**config.mk**
```make
export PLATFORM = ihp-sg13g2
export DESIGN_NAME = button
export DESIGN_NICKNAME = d
export VERILOG_FILES = /design/src/rtl/button.sv
export SDC_FILE = /design/constraint.sdc
export NUM_CORES = 1
export LEC_CHECK = 0
export BUFFER_PORTS_ARGS = -buffer_cell sg13g2_buf_2
export CELL_PAD_IN_SITES_DETAIL_PLACEMENT = 2
export CELL_PAD_IN_SITES_GLOBAL_PLACEMENT = 2
export CORE_AREA = 18 18 81 84
export CTS_CLUSTER_SIZE = 8
export DETAILED_ROUTE_END_ITERATION = 12
export DIE_AREA = 0 0 99 102
export GPL_TIMING_DRIVEN = 0
export PLACE_DENSITY = 0.68
export SLEW_MARGIN = 0
export SYNTH_ARGS = -nofsm -noshare
export SYNTH_HDL_FRONTEND = slang
export SYNTH_SLANG_ARGS = --single-unit
```
**constraint.sdc**
```tcl
create_clock -name clk -period 2.15 [get_ports clk]
set_clock_uncertainty 0.15 [all_clocks]
set_input_delay 0.1075 -clock clk [delete_from_list [all_inputs] [get_ports clk]]
set_output_delay 0.1075 -clock clk [all_outputs]
set_load 0.02 [all_outputs]
```
**src/rtl/button.sv**
```systemverilog
// Debounced push-button: synchronizes the raw level, accepts a new level only after it has been
// stable for DEBOUNCE_CYCLES samples, and emits registered rise/fall pulses on each accepted change.
module button #(
    parameter int DEBOUNCE_CYCLES = 500,
    parameter int SYNC_STAGES     = 2
) (
    input  logic clk,
    input  logic rst,
    input  logic a,
    output logic out,
    output logic out_rise,
    output logic out_fall
);

    localparam int CNT_W = ($clog2(DEBOUNCE_CYCLES + 1) > 1) ? $clog2(DEBOUNCE_CYCLES + 1) : 1;
    localparam logic [CNT_W-1:0] CNT_ZERO = {CNT_W{1'b0}};
    localparam logic [CNT_W-1:0] CNT_ONE  = CNT_W'(1);
    localparam logic [CNT_W-1:0] CNT_LAST = CNT_W'(DEBOUNCE_CYCLES - 1);

    logic [SYNC_STAGES-1:0] sync_q, sync_d;
    logic [CNT_W-1:0]       cnt_q, cnt_d;
    logic                   out_q, out_d;
    logic                   out_rise_q, out_rise_d;
    logic                   out_fall_q, out_fall_d;
    logic                   a_sync;

    assign a_sync   = sync_q[SYNC_STAGES-1];
    assign out      = out_q;
    assign out_rise = out_rise_q;
    assign out_fall = out_fall_q;

    // Next-state: synchronizer shift, stability count, and level acceptance with edge pulses.
    always_comb begin
        sync_d     = {sync_q[SYNC_STAGES-2:0], a};
        cnt_d      = cnt_q;
        out_d      = out_q;
        out_rise_d = 1'b0;
        out_fall_d = 1'b0;
        if (a_sync == out_q) begin
            cnt_d = CNT_ZERO;
        end else if (cnt_q == CNT_LAST) begin
            // Last required differing sample: take the new level and restart counting.
            out_d      = a_sync;
            cnt_d      = CNT_ZERO;
            out_rise_d = a_sync;
            out_fall_d = ~a_sync;
        end else begin
            cnt_d = cnt_q + CNT_ONE;
        end
    end

    // State register; reset clears everything, including an acceptance on the same edge.
    always_ff @(posedge clk) begin
        if (rst) begin
            sync_q     <= {SYNC_STAGES{1'b0}};
            cnt_q      <= CNT_ZERO;
            out_q      <= 1'b0;
            out_rise_q <= 1'b0;
            out_fall_q <= 1'b0;
        end else begin
            sync_q     <= sync_d;
            cnt_q      <= cnt_d;
            out_q      <= out_d;
            out_rise_q <= out_rise_d;
            out_fall_q <= out_fall_d;
        end
    end

endmodule

```
==> impl_summary.log, run 1 <==
INFO  metric synth.largest_area_cell = sg13g2_dfrbpq_1
INFO  metric power = 443 uW
INFO  metric worstReg2RegEnd = out
INFO  metric holdCritPathClass = reg2reg
INFO  metric critical-path-max-stage-delay = 270 ps
INFO  metric whs_endpoint = sync_q[1]
INFO  metric finalSetupTns = 0 ps
INFO  metric max_clock_freq = between 700 and 800 MHz
INFO  metric cp.arrival = 1210 ps
INFO  metric synth-warning-count = 1
INFO  metric detailroute.via_count = between 400 and 500
INFO  metric final.fill_count = approximately 290
INFO  metric hold_viol = 0
INFO  metric route.final.wire_length = between 1.5 and 2 mm
INFO  metric global_route.usage.total = around 2.9%
INFO  metric power_leakage = ~0.17 uW
INFO  metric critPathMaxFanout = 5
INFO  metric grt_pass1_vias = approximately 550
INFO  metric worstHoldPathCells = 1
INFO  metric worst_ir_drop_vdd = 0.949 mV
INFO  metric grt_remaining_overflow = 0
INFO  metric grt_max_degree = 9
INFO  metric design_area = 0.00134 mm2
INFO  metric critical_path.endpoint_type = flip-flop
INFO  metric drive_above_1_share = 9.64%
INFO  metric critical_path.cell_chain = and4_1, nand4_1, mux2_1, nor2b_1
INFO  metric timing.slew.headroom = ~90%
INFO  metric worstSetupStartpointType = flip-flop
INFO  metric global_route_wire_length_before_repair = ~3.1 mm
INFO  metric netlist_instances = 59
INFO  metric drtPass1Iterations = 3
INFO  metric start_util = 28.3%
INFO  metric worstHoldStart = sync_q[0]
INFO  metric post_detailed_route_wirelength_per_cell = roughly 21 um
INFO  metric netlist-cell-type-count = 20
INFO  metric detail_route.iter0.violations = 12
INFO  metric tritoncts = built
INFO  metric finalWeightedCongestion = ~0.44
INFO  metric clock_sink_count = 14
INFO  metric min_period = between 1000 and 1500 ps
INFO  metric floorplan.io_pins = 6
INFO  metric multiInputGateArea = 430 um2
INFO  metric ys_seq_elements = 14
INFO  metric synth.top_cells.by_count = sg13g2_dfrbpq_1 (14), sg13g2_nor2_1 (7), sg13g2_nand2_1 (5), sg13g2_xor2_1 (4), sg13g2_nor2b_1 (3)
INFO  metric worst_setup_hold_path_clk_slew = roughly 80 ps
INFO  metric grt_setup_unrepaired = false
INFO  metric clock_path_buffers = 2
INFO  metric antenna_found_initial = 0
INFO  metric path_buf_inv = 0
INFO  metric h-tree-depth = 1
INFO  metric report.final.setup_viol = 0
INFO  metric buffer_ports.inserted = 5
INFO  metric tritoncts.num_buffers = 3
INFO  metric post_syn_area = 0.00113 mm2
INFO  metric final_min_period_over_clock_period = 60.0%
INFO  metric placement.cell_area = 0.00128 mm2
INFO  metric synth_top_flop_cell = sg13g2_dfrbpq_1
INFO  metric fp.coreArea = approximately 0.004 mm2
INFO  metric max_cap_violations = 0
INFO  metric routed_via_count_divided_by_cell_count = about 5.4
INFO  metric chipHeight = slightly above 100 um
INFO  metric cellPowerDensity = 330 mW/mm2
INFO  metric timing.reg2reg.worst_path_depth = 4
INFO  metric placementRows = 17
INFO  metric post_cts.repair.setup_buffers = 0
INFO  metric drt_drc_violations_left = 0
INFO  metric yosys.area.top_type_share = 60.5%
INFO  metric fin_worst_hold_slack = 120 ps
INFO  metric tap-cell-count = 0
INFO  metric design.die.area = between 0.01 and 0.015 mm2
INFO  metric post_synth_main_area_contributors = sg13g2_dfrbpq_1 (60%), sg13g2_xor2_1 (5.1%), sg13g2_nor2_1 (4.5%), sg13g2_nand2_1 (3.2%), sg13g2_and4_1 (2.6%)
INFO  metric fanout_violations = 0
INFO  metric run_status = finished clean
INFO  metric chipWidth = roughly 99 um
INFO  metric diodes = 0
INFO  metric sequential_standard_cell_area = between 600 and 700 um2
INFO  metric startpoint_of_the_worst_register_to_register_path = cnt_q[4]
INFO  metric critPathKind = reg2reg
INFO  metric synth.avg_cell_area = 19.2 um2
INFO  metric synth-seq-area-share = 60.5%
INFO  metric timing_worst_slew_pin_value = 271 ps
INFO  metric slew_viol_final = 0
INFO  metric r2r_slack = 860 ps
INFO  metric synth_most_common_cell = sg13g2_dfrbpq_1
INFO  metric clk-insertion-delay-late = 190 ps
INFO  metric postRouteAntennaNets = 0
INFO  metric critPathTopFamily = simple AND/OR/NAND/NOR gates
INFO  metric cts_root_buf = sg13g2_buf_2
INFO  metric fin_nets = between 80 and 90
INFO  metric worst_path_max_delay_cell = sg13g2_nand4_1
INFO  metric dp_hpwl = approximately 1.2 mm
INFO  metric area_delta_synth_final = 18.2%
INFO  metric worst_ep_required_time = approximately 2100 ps
## repair_timing
action / CTS / global route
hold endpoints to repair: 4 / 0
resized for setup: 0 / 0
hold buffers: 2 / 0
## per-layer routing
| metal | vias up | wire length [um] | GRT usage (%) |
|---|---|---|---|
| Metal1 | 246 | - | - |
| Metal2 | 201 | 1090 | 8.13 |
| Metal3 | 2 | 623 | 3.75 |
| Metal4 | 0 | 3 | 0 |
| Metal5 | - | 0 | 0 |
## power by group
group / total, uW / internal, uW / switching (uW)
combinational: 9.98 / 4.74 / 5.23
sequential: 351 / 350 / 1.10
clock: 81.6 / 28.2 / 53.2
## through the flow
stage                     cells  setup WS (ps)  util, %
after floorplan              72           1040        -
after global placement       77            915     31.8
after detailed placement     78            889     31.9
after CTS                    83            839     33.4
after global routing         83            757     33.4
final                        83            860     33.4
## registers in the layout (all words and copies together), names as in the netlist
| register | count |
|---|---|
| sync_q | 2 |
| out | 1 |
| out_rise | 1 |
| cnt_q | 9 |
| out_fall | 1 |
## cell type report
cell class / instances / area share, %
clock buffers: 3 / 2.03
inverters: 2 / 0.812
multi-input cells: 42 / 32.1
flip-flops and latches: 14 / 51.2
tie cells: 14 / 7.58
repair buffers: 8 / 6.36
## worst max-delay path by stage
| stage | startpoint | end | depth (start not counted) |
|---|---|---|---|
| detailed placement | cnt_q[4] | out | 4 |
| floorplan | cnt_q[4] | out | 4 |
| CTS | cnt_q[4] | out | 4 |
| global placement | cnt_q[4] | out | 4 |
| global route | cnt_q[4] | out | 4 |
| finish | cnt_q[4] | out | 4 |
## cells in the final DEF (no fill, tap or decap), drive strengths merged
master	n
nor2b	3
a21oi	2
or3	2
o21ai	2
nand2	5
nand3	2
and4	2
xnor2	2
a22oi	1
mux2	1
dfrbpq	14
tiehi	14
nand4	2
and2	2
xor2	4
dlygate4sd3	2
nor3	2
nor2	7
nand2b	2
inv	2
buf	9
a221oi	1
## worst reg2reg max path: cells and delay by family, from the launching register on
| family | cells | stage delay (ps) |
|---|---|---|
| flip-flops | 1 | 250 |
| multiplexers | 1 | 200 |
| AND/OR/NAND/NOR | 3 | 570 |
## logic make-up after synthesis
| group | synth area share, % |
|---|---|
| multiplexers | 1.60 |
| other | 0.640 |
| buffers and inverters | 0.960 |
| AND/OR/NAND/NOR | 23.2 |
| XOR/XNOR | 7.68 |
| flip-flops | 60.5 |
| AO/OA/AOI/OAI | 5.44 |
No activity file was read; power rests on OpenSTA's default activity.
==> inputs of run 2 (changes only) <==
- PLACE_DENSITY: 0.68 -> 0.71
- clock period: 2.15 -> 1.05 ns (I/O delays scaled with it)
==> run 2 against run 1 <==
Against the previous run: largest power group unchanged; sequential share of layout area fell by 5.9 points; critical path depth rose by 1; power rose by 110%; die area did not move; register-to-register slack got worse by 910 ps; non-clock buffer count rose by 16; worst setup slack got worse by 910 ps; sequential power rose by 100%; combinational power rose by 150%; flip-flop and latch count did not move; the run now ends with setup timing unresolved; wire length rose by 29%; core utilization rose by 5.0 points.
==> impl_summary.log, run 2 (synthesis results as in run 1) <==
INFO  metric worstSetupStartpointType = flip-flop (unchanged)
INFO  metric worst_ep_required_time = 970 ps (was 2070 ps)
INFO  metric drive_above_1_share = 27.0% (was 9.64%)
INFO  metric global_route.usage.total = 3.25% (was 2.86%)
INFO  metric design_area = 0.00154 mm2 (was 0.00134 mm2)
INFO  metric tritoncts.num_buffers = 3 (unchanged)
INFO  metric critical_path.cell_chain = and4_1, nand4_1, buf_2, mux2_1, nor2b_2 (was and4_1, nand4_1, mux2_1, nor2b_1)
INFO  metric route.final.wire_length = 2.22 mm (was 1.72 mm)
INFO  metric r2r_slack = -50 ps (was 860 ps)
INFO  metric post_detailed_route_wirelength_per_cell = 22.2 um (was 20.7 um)
INFO  metric layout_commonest_cell = sg13g2_tiehi
INFO  metric clock_path_buffers = 2 (unchanged)
INFO  metric diodes = 0 (unchanged)
INFO  metric timing.reg2reg.worst_path_depth = 5 (was 4)
INFO  metric antenna_found_initial = 0 (unchanged)
INFO  metric finalSetupTns = -71.6 ps (was 0 ps)
INFO  metric area_delta_synth_final = 36.0% (was 18.2%)
INFO  metric placement.cell_area = 0.00128 mm2 (about the same)
INFO  metric worst_ir_drop_vdd = 4.00 mV (was 0.949 mV)
INFO  metric slew_viol_final = 0 (unchanged)
INFO  metric chipHeight = 102 um (unchanged)
INFO  metric start_util = 28.3% (unchanged)
INFO  metric fp.coreArea = 0.00401 mm2 (unchanged)
INFO  metric timing.slew.headroom = 94.0% (was 89.2%)
INFO  metric whs_endpoint = out_fall (was sync_q[1])
INFO  metric grt_setup_unrepaired = true (was false)
INFO  metric cellPowerDensity = 601 mW/mm2 (was 330 mW/mm2)
INFO  metric startpoint_of_the_worst_register_to_register_path = cnt_q[4] (unchanged)
INFO  metric detailroute.via_count = 491 (was 449)
INFO  metric final_min_period_over_clock_period = 105% (was 60.0%)
INFO  metric detail_route.iter0.violations = 73 (was 12)
INFO  metric power_leakage = 0.156 uW (was 0.166 uW)
INFO  metric run_status = complete, but fails checks (was finished clean)
INFO  metric drtPass1Iterations = 4 (was 3)
INFO  metric report.final.setup_viol = 4 (was 0)
INFO  metric fanout_violations = 0 (unchanged)
INFO  metric cts_root_buf = sg13g2_buf_2 (unchanged)
INFO  metric holdCritPathClass = reg2reg (unchanged)
INFO  metric critPathMaxFanout = 2 (was 5)
INFO  metric global_route_wire_length_before_repair = 3.49 mm (was 3.10 mm)
INFO  metric floorplan.io_pins = 6 (unchanged)
INFO  metric power = 927 uW (was 443 uW)
INFO  metric postRouteAntennaNets = 0 (unchanged)
INFO  metric top_register = cnt_q (unchanged)
INFO  metric critical_path.endpoint_type = flip-flop (unchanged)
INFO  metric drt_drc_violations_left = 0 (unchanged)
INFO  metric most-common-layout-cells = sg13g2_tiehi (14), sg13g2_buf_2 (12), sg13g2_buf_1 (12), sg13g2_dfrbpq_2 (7), sg13g2_dfrbpq_1 (7) (was sg13g2_dfrbpq_1 (14), sg13g2_tiehi (14), sg13g2_buf_2 (8), sg13g2_nor2_1 (7), sg13g2_nand2_1 (5))
INFO  metric h-tree-depth = 1 (unchanged)
INFO  metric crit_path_start = cnt_q[4] (unchanged)
INFO  metric routedLengthmetal2 = 1.45 mm (was 1.09 mm)
INFO  metric worstHoldPathCells = 1 (unchanged)
INFO  metric finalWeightedCongestion = 0.460 (was 0.436)
INFO  metric buffer_ports.inserted = 5 (unchanged)
INFO  metric cp.arrival = 1010 ps (was 1210 ps)
INFO  metric worst_setup_hold_path_clk_slew = 90 ps (was 80 ps)
INFO  metric final.setup.worst_slack = -47.9 ps (was 860 ps)
INFO  metric max_clock_freq = 911 MHz (was 775 MHz)
INFO  metric wl_metal3 = 753 um (was 623 um)
INFO  metric hold_viol = 0 (unchanged)
INFO  metric tap-cell-count = 0 (unchanged)
INFO  metric design.die.area = 0.0101 mm2 (unchanged)
INFO  metric largest_register_ff_count = 9 (unchanged)
INFO  metric chipWidth = 99 um (unchanged)
INFO  metric clk-insertion-delay-late = 180 ps (was 190 ps)
INFO  metric grt_pass1_vias = 519 (was 552)
INFO  metric tritoncts = built (unchanged)
INFO  metric worstReg2RegEnd = out (unchanged)
INFO  metric fin_nets = 104 (was 88)
INFO  metric critPathKind = reg2reg (unchanged)
INFO  metric dp_hpwl = 1.46 mm (was 1.24 mm)
INFO  metric grt_max_degree = 9 (unchanged)
INFO  metric metal4RoutedLength = 15 um (was 3 um)
INFO  metric grt_remaining_overflow = 0 (unchanged)
INFO  metric critical-path-max-stage-delay = 210 ps (was 270 ps)
INFO  metric placementRows = 17 (unchanged)
INFO  metric top_regs = cnt_q x9, sync_q x2 (unchanged)
INFO  metric routed_via_count_divided_by_cell_count = 4.91 (was 5.41)
INFO  metric min_period = 1100 ps (was 1290 ps)
INFO  metric failing_checks = setup timing
INFO  metric worst_path_max_delay_cell = sg13g2_dfrbpq_2 (was sg13g2_nand4_1)
INFO  metric clock_sink_count = 14 (unchanged)
INFO  metric max_cap_violations = 0 (unchanged)
INFO  metric worstHoldStart = sync_q[1] (was sync_q[0])
INFO  metric timing_worst_slew_pin_value = 151 ps (was 271 ps)
==> run 2: cell types whose count changed in the layout (fill, tap and decap cells not counted), sizes merged <==
cell,previous run,this run
dlygate4sd3,2,3
buf,9,25
==> run 2: metrics by stage <==
stage	std cells	utilization, %	hold WS, ps	worst slack (ps)
6_report	100	38.5	179	-47.9
5_1_grt	100	38.5	196	-116
4_1_cts	96	36.2	-149	-82.5
3_5_place_dp	78	32.0	46.3	-181
3_3_place_gp	77	31.9	41.5	-154
2_1_floorplan	72	-	-44.7	-16.5
==> run 2: how the worst max path moves through the flow <==
stage	to	slack [ps]	cells past startpoint
finish	out	-50	5
global route	out	-120	5
CTS	out	-80	4
detailed placement	out	-180	4
global placement	out	-150	4
floorplan	out	-20	4
==> run 2: area by class of cell <==
type                       instances  area (um2)
fill                             280        2470
sequential                        14         699
multi-input combinational         42         463
timing repair buffer              24         234
tie                               14         102
clock buffer                       4        34.5
inverter                           2        10.9
==> run 2: critical path: cells and delay by family, from the launching register on <==
family / cells / cell delay [ps]
flip-flops: 1 / 210
multiplexers: 1 / 140
buffers and inverters: 1 / 120
AND/OR/NAND/NOR: 3 / 360
==> run 2: power by group <==
part | switching [uW] | internal, uW | total (uW)
Clock | 116 | 68.5 | 184
Combinational | 12.5 | 12.0 | 24.5
Sequential | 1.97 | 716 | 718
Total | 130 | 797 | 927
==> run 2: layer usage <==
layer	GRT usage [%]	up-vias	part of all wire (%)
Metal5	0	-	0
Metal4	0	0	0.68
Metal3	3.98	5	34
Metal2	9.64	204	65
Metal1	-	282	-
==> run 2: timing repair <==
item,4_1_cts,5_1_grt
cloned,0,0
setup buffers,12,3
setup endpoints to repair,9,11
endpoints found under the hold margin,3,1
pin swaps,8,9
gates resized for setup,6,11
hold buffers,2,1
==> inputs of run 3 (changes only) <==
- clock period: 1.05 -> 1 ns (I/O delays scaled with it)
==> run 3 against run 2 <==
Against the previous run: the flow finishes with violations (hold timing, setup timing); flip-flop and latch count did not move; register-to-register slack worse by 50 ps; critical path depth unchanged; global-route usage decreased by 0.063 points; largest cell class unchanged; final area decreased by 0.24%; wire length increased by 0.45%; largest power group unchanged; worst hold slack worse by 330 ps; cell count increased by 1.0%; combinational power fell by 2%; worst setup slack worse by 49 ps; count of clock-buffer cells in the layout stayed put; sequential share of layout area grew 0.22 points.
==> impl_summary.log, run 3 (synthesis results as in run 1) <==
INFO  metric h-tree-depth = 1 (unchanged)
INFO  metric tritoncts.num_buffers = 3 (unchanged)
INFO  metric tap-cell-count = 0 (unchanged)
INFO  metric timing_worst_slew_pin_value = 127 ps (was 151 ps)
INFO  metric detail_route.iter0.violations = 38 (was 73)
INFO  metric slew_viol_final = 0 (unchanged)
INFO  metric fin_worst_hold_slack = -150 ps (was 179 ps)
INFO  metric power_leakage = 0.157 uW (was 0.156 uW)
INFO  metric tritoncts = built (unchanged)
INFO  metric grt_pass1_vias = 563 (was 519)
INFO  metric fin_nets = 105 (was 104)
INFO  metric power_frac_seq = 78.2% (was 77.5%)
INFO  metric routed_via_count_divided_by_cell_count = 5.06 (was 4.91)
INFO  metric design_area = 0.00154 mm2 (about the same)
INFO  metric worst_ir_drop_vdd = 4.47 mV (was 4.00 mV)
INFO  metric finalSetupTns = -559 ps (was -71.6 ps)
INFO  metric final_min_period_over_clock_period = 110% (was 105%)
INFO  metric fanout_violations = 0 (unchanged)
INFO  metric top_register = cnt_q (unchanged)
INFO  metric placementRows = 17 (unchanged)
INFO  metric route.final.wire_length = 2.23 mm (was 2.22 mm)
INFO  metric metal4RoutedLength = 0 um (was 15 um)
INFO  metric layout_commonest_cell = sg13g2_buf_1 (was sg13g2_tiehi)
INFO  metric drive_above_1_share = 27.7% (was 27.0%)
INFO  metric clk-insertion-delay-late = 170 ps (was 180 ps)
INFO  metric drtPass1Iterations = 4 (unchanged)
INFO  metric dp_hpwl = 1.33 mm (was 1.46 mm)
INFO  metric hold_viol = 1 (was 0)
INFO  metric grt_remaining_overflow = 0 (unchanged)
INFO  metric worstSetupStartpointType = flip-flop (unchanged)
INFO  metric diodes = 0 (unchanged)
INFO  metric global_route_wire_length_before_repair = 3.46 mm (was 3.49 mm)
INFO  metric p_int = 837 uW (was 797 uW)
INFO  metric postRouteAntennaNets = 0 (unchanged)
INFO  metric holdCritPathClass = in2reg (was reg2reg)
INFO  metric grt_max_degree = 9 (unchanged)
INFO  metric most-common-layout-cells = sg13g2_buf_1 (16), sg13g2_tiehi (14), sg13g2_buf_2 (10), sg13g2_dfrbpq_2 (8), sg13g2_dfrbpq_1 (6) (was sg13g2_tiehi (14), sg13g2_buf_2 (12), sg13g2_buf_1 (12), sg13g2_dfrbpq_2 (7), sg13g2_dfrbpq_1 (7))
INFO  metric detailroute.via_count = 511 (was 491)
INFO  metric run_status = complete, but fails checks (unchanged)
INFO  metric clock_path_buffers = 2 (unchanged)
INFO  metric routedLengthmetal2 = 1.42 mm (was 1.45 mm)
INFO  metric floorplan.io_pins = 6 (unchanged)
INFO  metric placement.cell_area = 0.00128 mm2 (unchanged)
INFO  metric worst_setup_hold_path_clk_slew = 80 ps (was 90 ps)
INFO  metric buffer_ports.inserted = 5 (unchanged)
INFO  metric largest_register_ff_count = 9 (unchanged)
INFO  metric design.die.area = 0.0101 mm2 (unchanged)
INFO  metric failing_checks = hold timing, setup timing (was setup timing)
INFO  metric crit_path_start = cnt_q[3] (was cnt_q[4])
INFO  metric switchingPower = 129 uW (was 130 uW)
INFO  metric cts.hold.buffers_added = 2 (unchanged)
INFO  metric cts_root_buf = sg13g2_buf_2 (unchanged)
INFO  metric critical_path.endpoint_type = flip-flop (unchanged)
INFO  metric max_clock_freq = 912 MHz (was 911 MHz)
INFO  metric final.setup.worst_slack = -96.8 ps (was -47.9 ps)
INFO  metric top_regs = cnt_q x9, sync_q x2 (unchanged)
INFO  metric drt_drc_violations_left = 0 (unchanged)
INFO  metric critPathMaxFanout = 4 (was 2)
INFO  metric min_period = 1100 ps (about the same)
INFO  metric critPathKind = reg2reg (unchanged)
INFO  metric post_detailed_route_wirelength_per_cell = 22.0 um (was 22.2 um)
INFO  metric netSwitchingFraction = 13.4% (was 14.0%)
INFO  metric max_cap_violations = 0 (unchanged)
INFO  metric clkPwrFrac = 19.3% (was 19.9%)
INFO  metric cp.arrival = 1010 ps (about the same)
INFO  metric report.final.setup_viol = 9 (was 4)
INFO  metric timing.slew.headroom = 94.9% (was 94.0%)
INFO  metric cellPowerDensity = 628 mW/mm2 (was 601 mW/mm2)
INFO  metric global_route.usage.total = 3.19% (was 3.25%)
INFO  metric worst_ep_required_time = 910 ps (was 970 ps)
INFO  metric chipWidth = 99 um (unchanged)
INFO  metric finalWeightedCongestion = 0.460 (about the same)
INFO  metric power_frac_comb = 2.5% (was 2.6%)
INFO  metric chipHeight = 102 um (unchanged)
INFO  metric wl_metal3 = 803 um (was 753 um)
INFO  metric worstHoldStart = rst (was sync_q[1])
INFO  metric area_delta_synth_final = 35.7% (was 36.0%)
INFO  metric clock_sink_count = 14 (unchanged)
INFO  metric fp.coreArea = 0.00401 mm2 (unchanged)
INFO  metric startpoint_of_the_worst_register_to_register_path = cnt_q[3] (was cnt_q[4])
INFO  metric antenna_found_initial = 0 (unchanged)
INFO  metric start_util = 28.3% (unchanged)
INFO  metric grt_setup_unrepaired = true (unchanged)
INFO  metric top_layer_used = Metal3 (was Metal4)
## run 3: cell types whose count changed in the layout (fill, tap and decap cells not counted), moves of 2 or more
cell	previous run	this run
sg13g2_nor2_1	6	4
sg13g2_nor2_2	1	3
sg13g2_buf_2	12	10
sg13g2_buf_1	12	16
## run 3: critical path, stage by stage, from the launching register on
cell,delay (ps)
sg13g2_dfrbpq_2,230
sg13g2_and4_2,220
sg13g2_buf_1,90
sg13g2_nand2_2,80
sg13g2_or3_1,140
sg13g2_a21oi_1,70
## run 3: power groups by stage
stage | clock (uW) | sequential (uW) | combinational [uW]
2_1_floorplan | 0 | 772 | 10.9
3_3_place_gp | 0 | 773 | 15.4
3_5_place_dp | 0 | 773 | 16.4
4_1_cts | 198 | 754 | 21.9
5_1_grt | 223 | 752 | 27.0
6_report | 186 | 756 | 24.0
## run 3: per-layer routing
layer   up-vias  global-route usage [%]
Metal1      282                       -
Metal2      229                    8.74
Metal3        0                    4.46
Metal4        0                       0
Metal5        -                       0
## run 3: final cells by class
class	count	area (um2)
timing repair buffer	25	220
tie	14	102
sequential	14	700
multi-input combinational	42	472
clock buffer	4	34.5
fill	280	2470
inverter	2	10.9
## run 3: worst paths after layout
check | to | slack [ps] | depth (start not counted)
setup / recovery | cnt_q[7] | -100 | 5
hold / removal | out | -150 | 2
setup reg to reg | cnt_q[7] | -100 | 5
hold reg to reg | out_fall | 140 | 1
## run 3: per-stage QoR
| step | cells | hold WS [ps] | util (%) | power (uW) | setup WS, ps |
|---|---|---|---|---|---|
| after detailed placement | 78 | 46.4 | 32.0 | 789 | -200 |
| after floorplan | 72 | -47.2 | - | 783 | -66.5 |
| final | 101 | -150 | 38.4 | 966 | -96.8 |
| after global routing | 101 | -164 | 38.4 | 1000 | -162 |
| after CTS | 97 | -152 | 36.7 | 973 | -80.1 |
| after global placement | 77 | 40.2 | 31.9 | 788 | -187 |
## run 3: repair_timing
item | in CTS | in global routing
pin swaps | 11 | 7
setup endpoints to repair | 9 | 12
hold endpoints to repair | 3 | 1
setup buffers | 13 | 4
gates resized for setup | 9 | 9
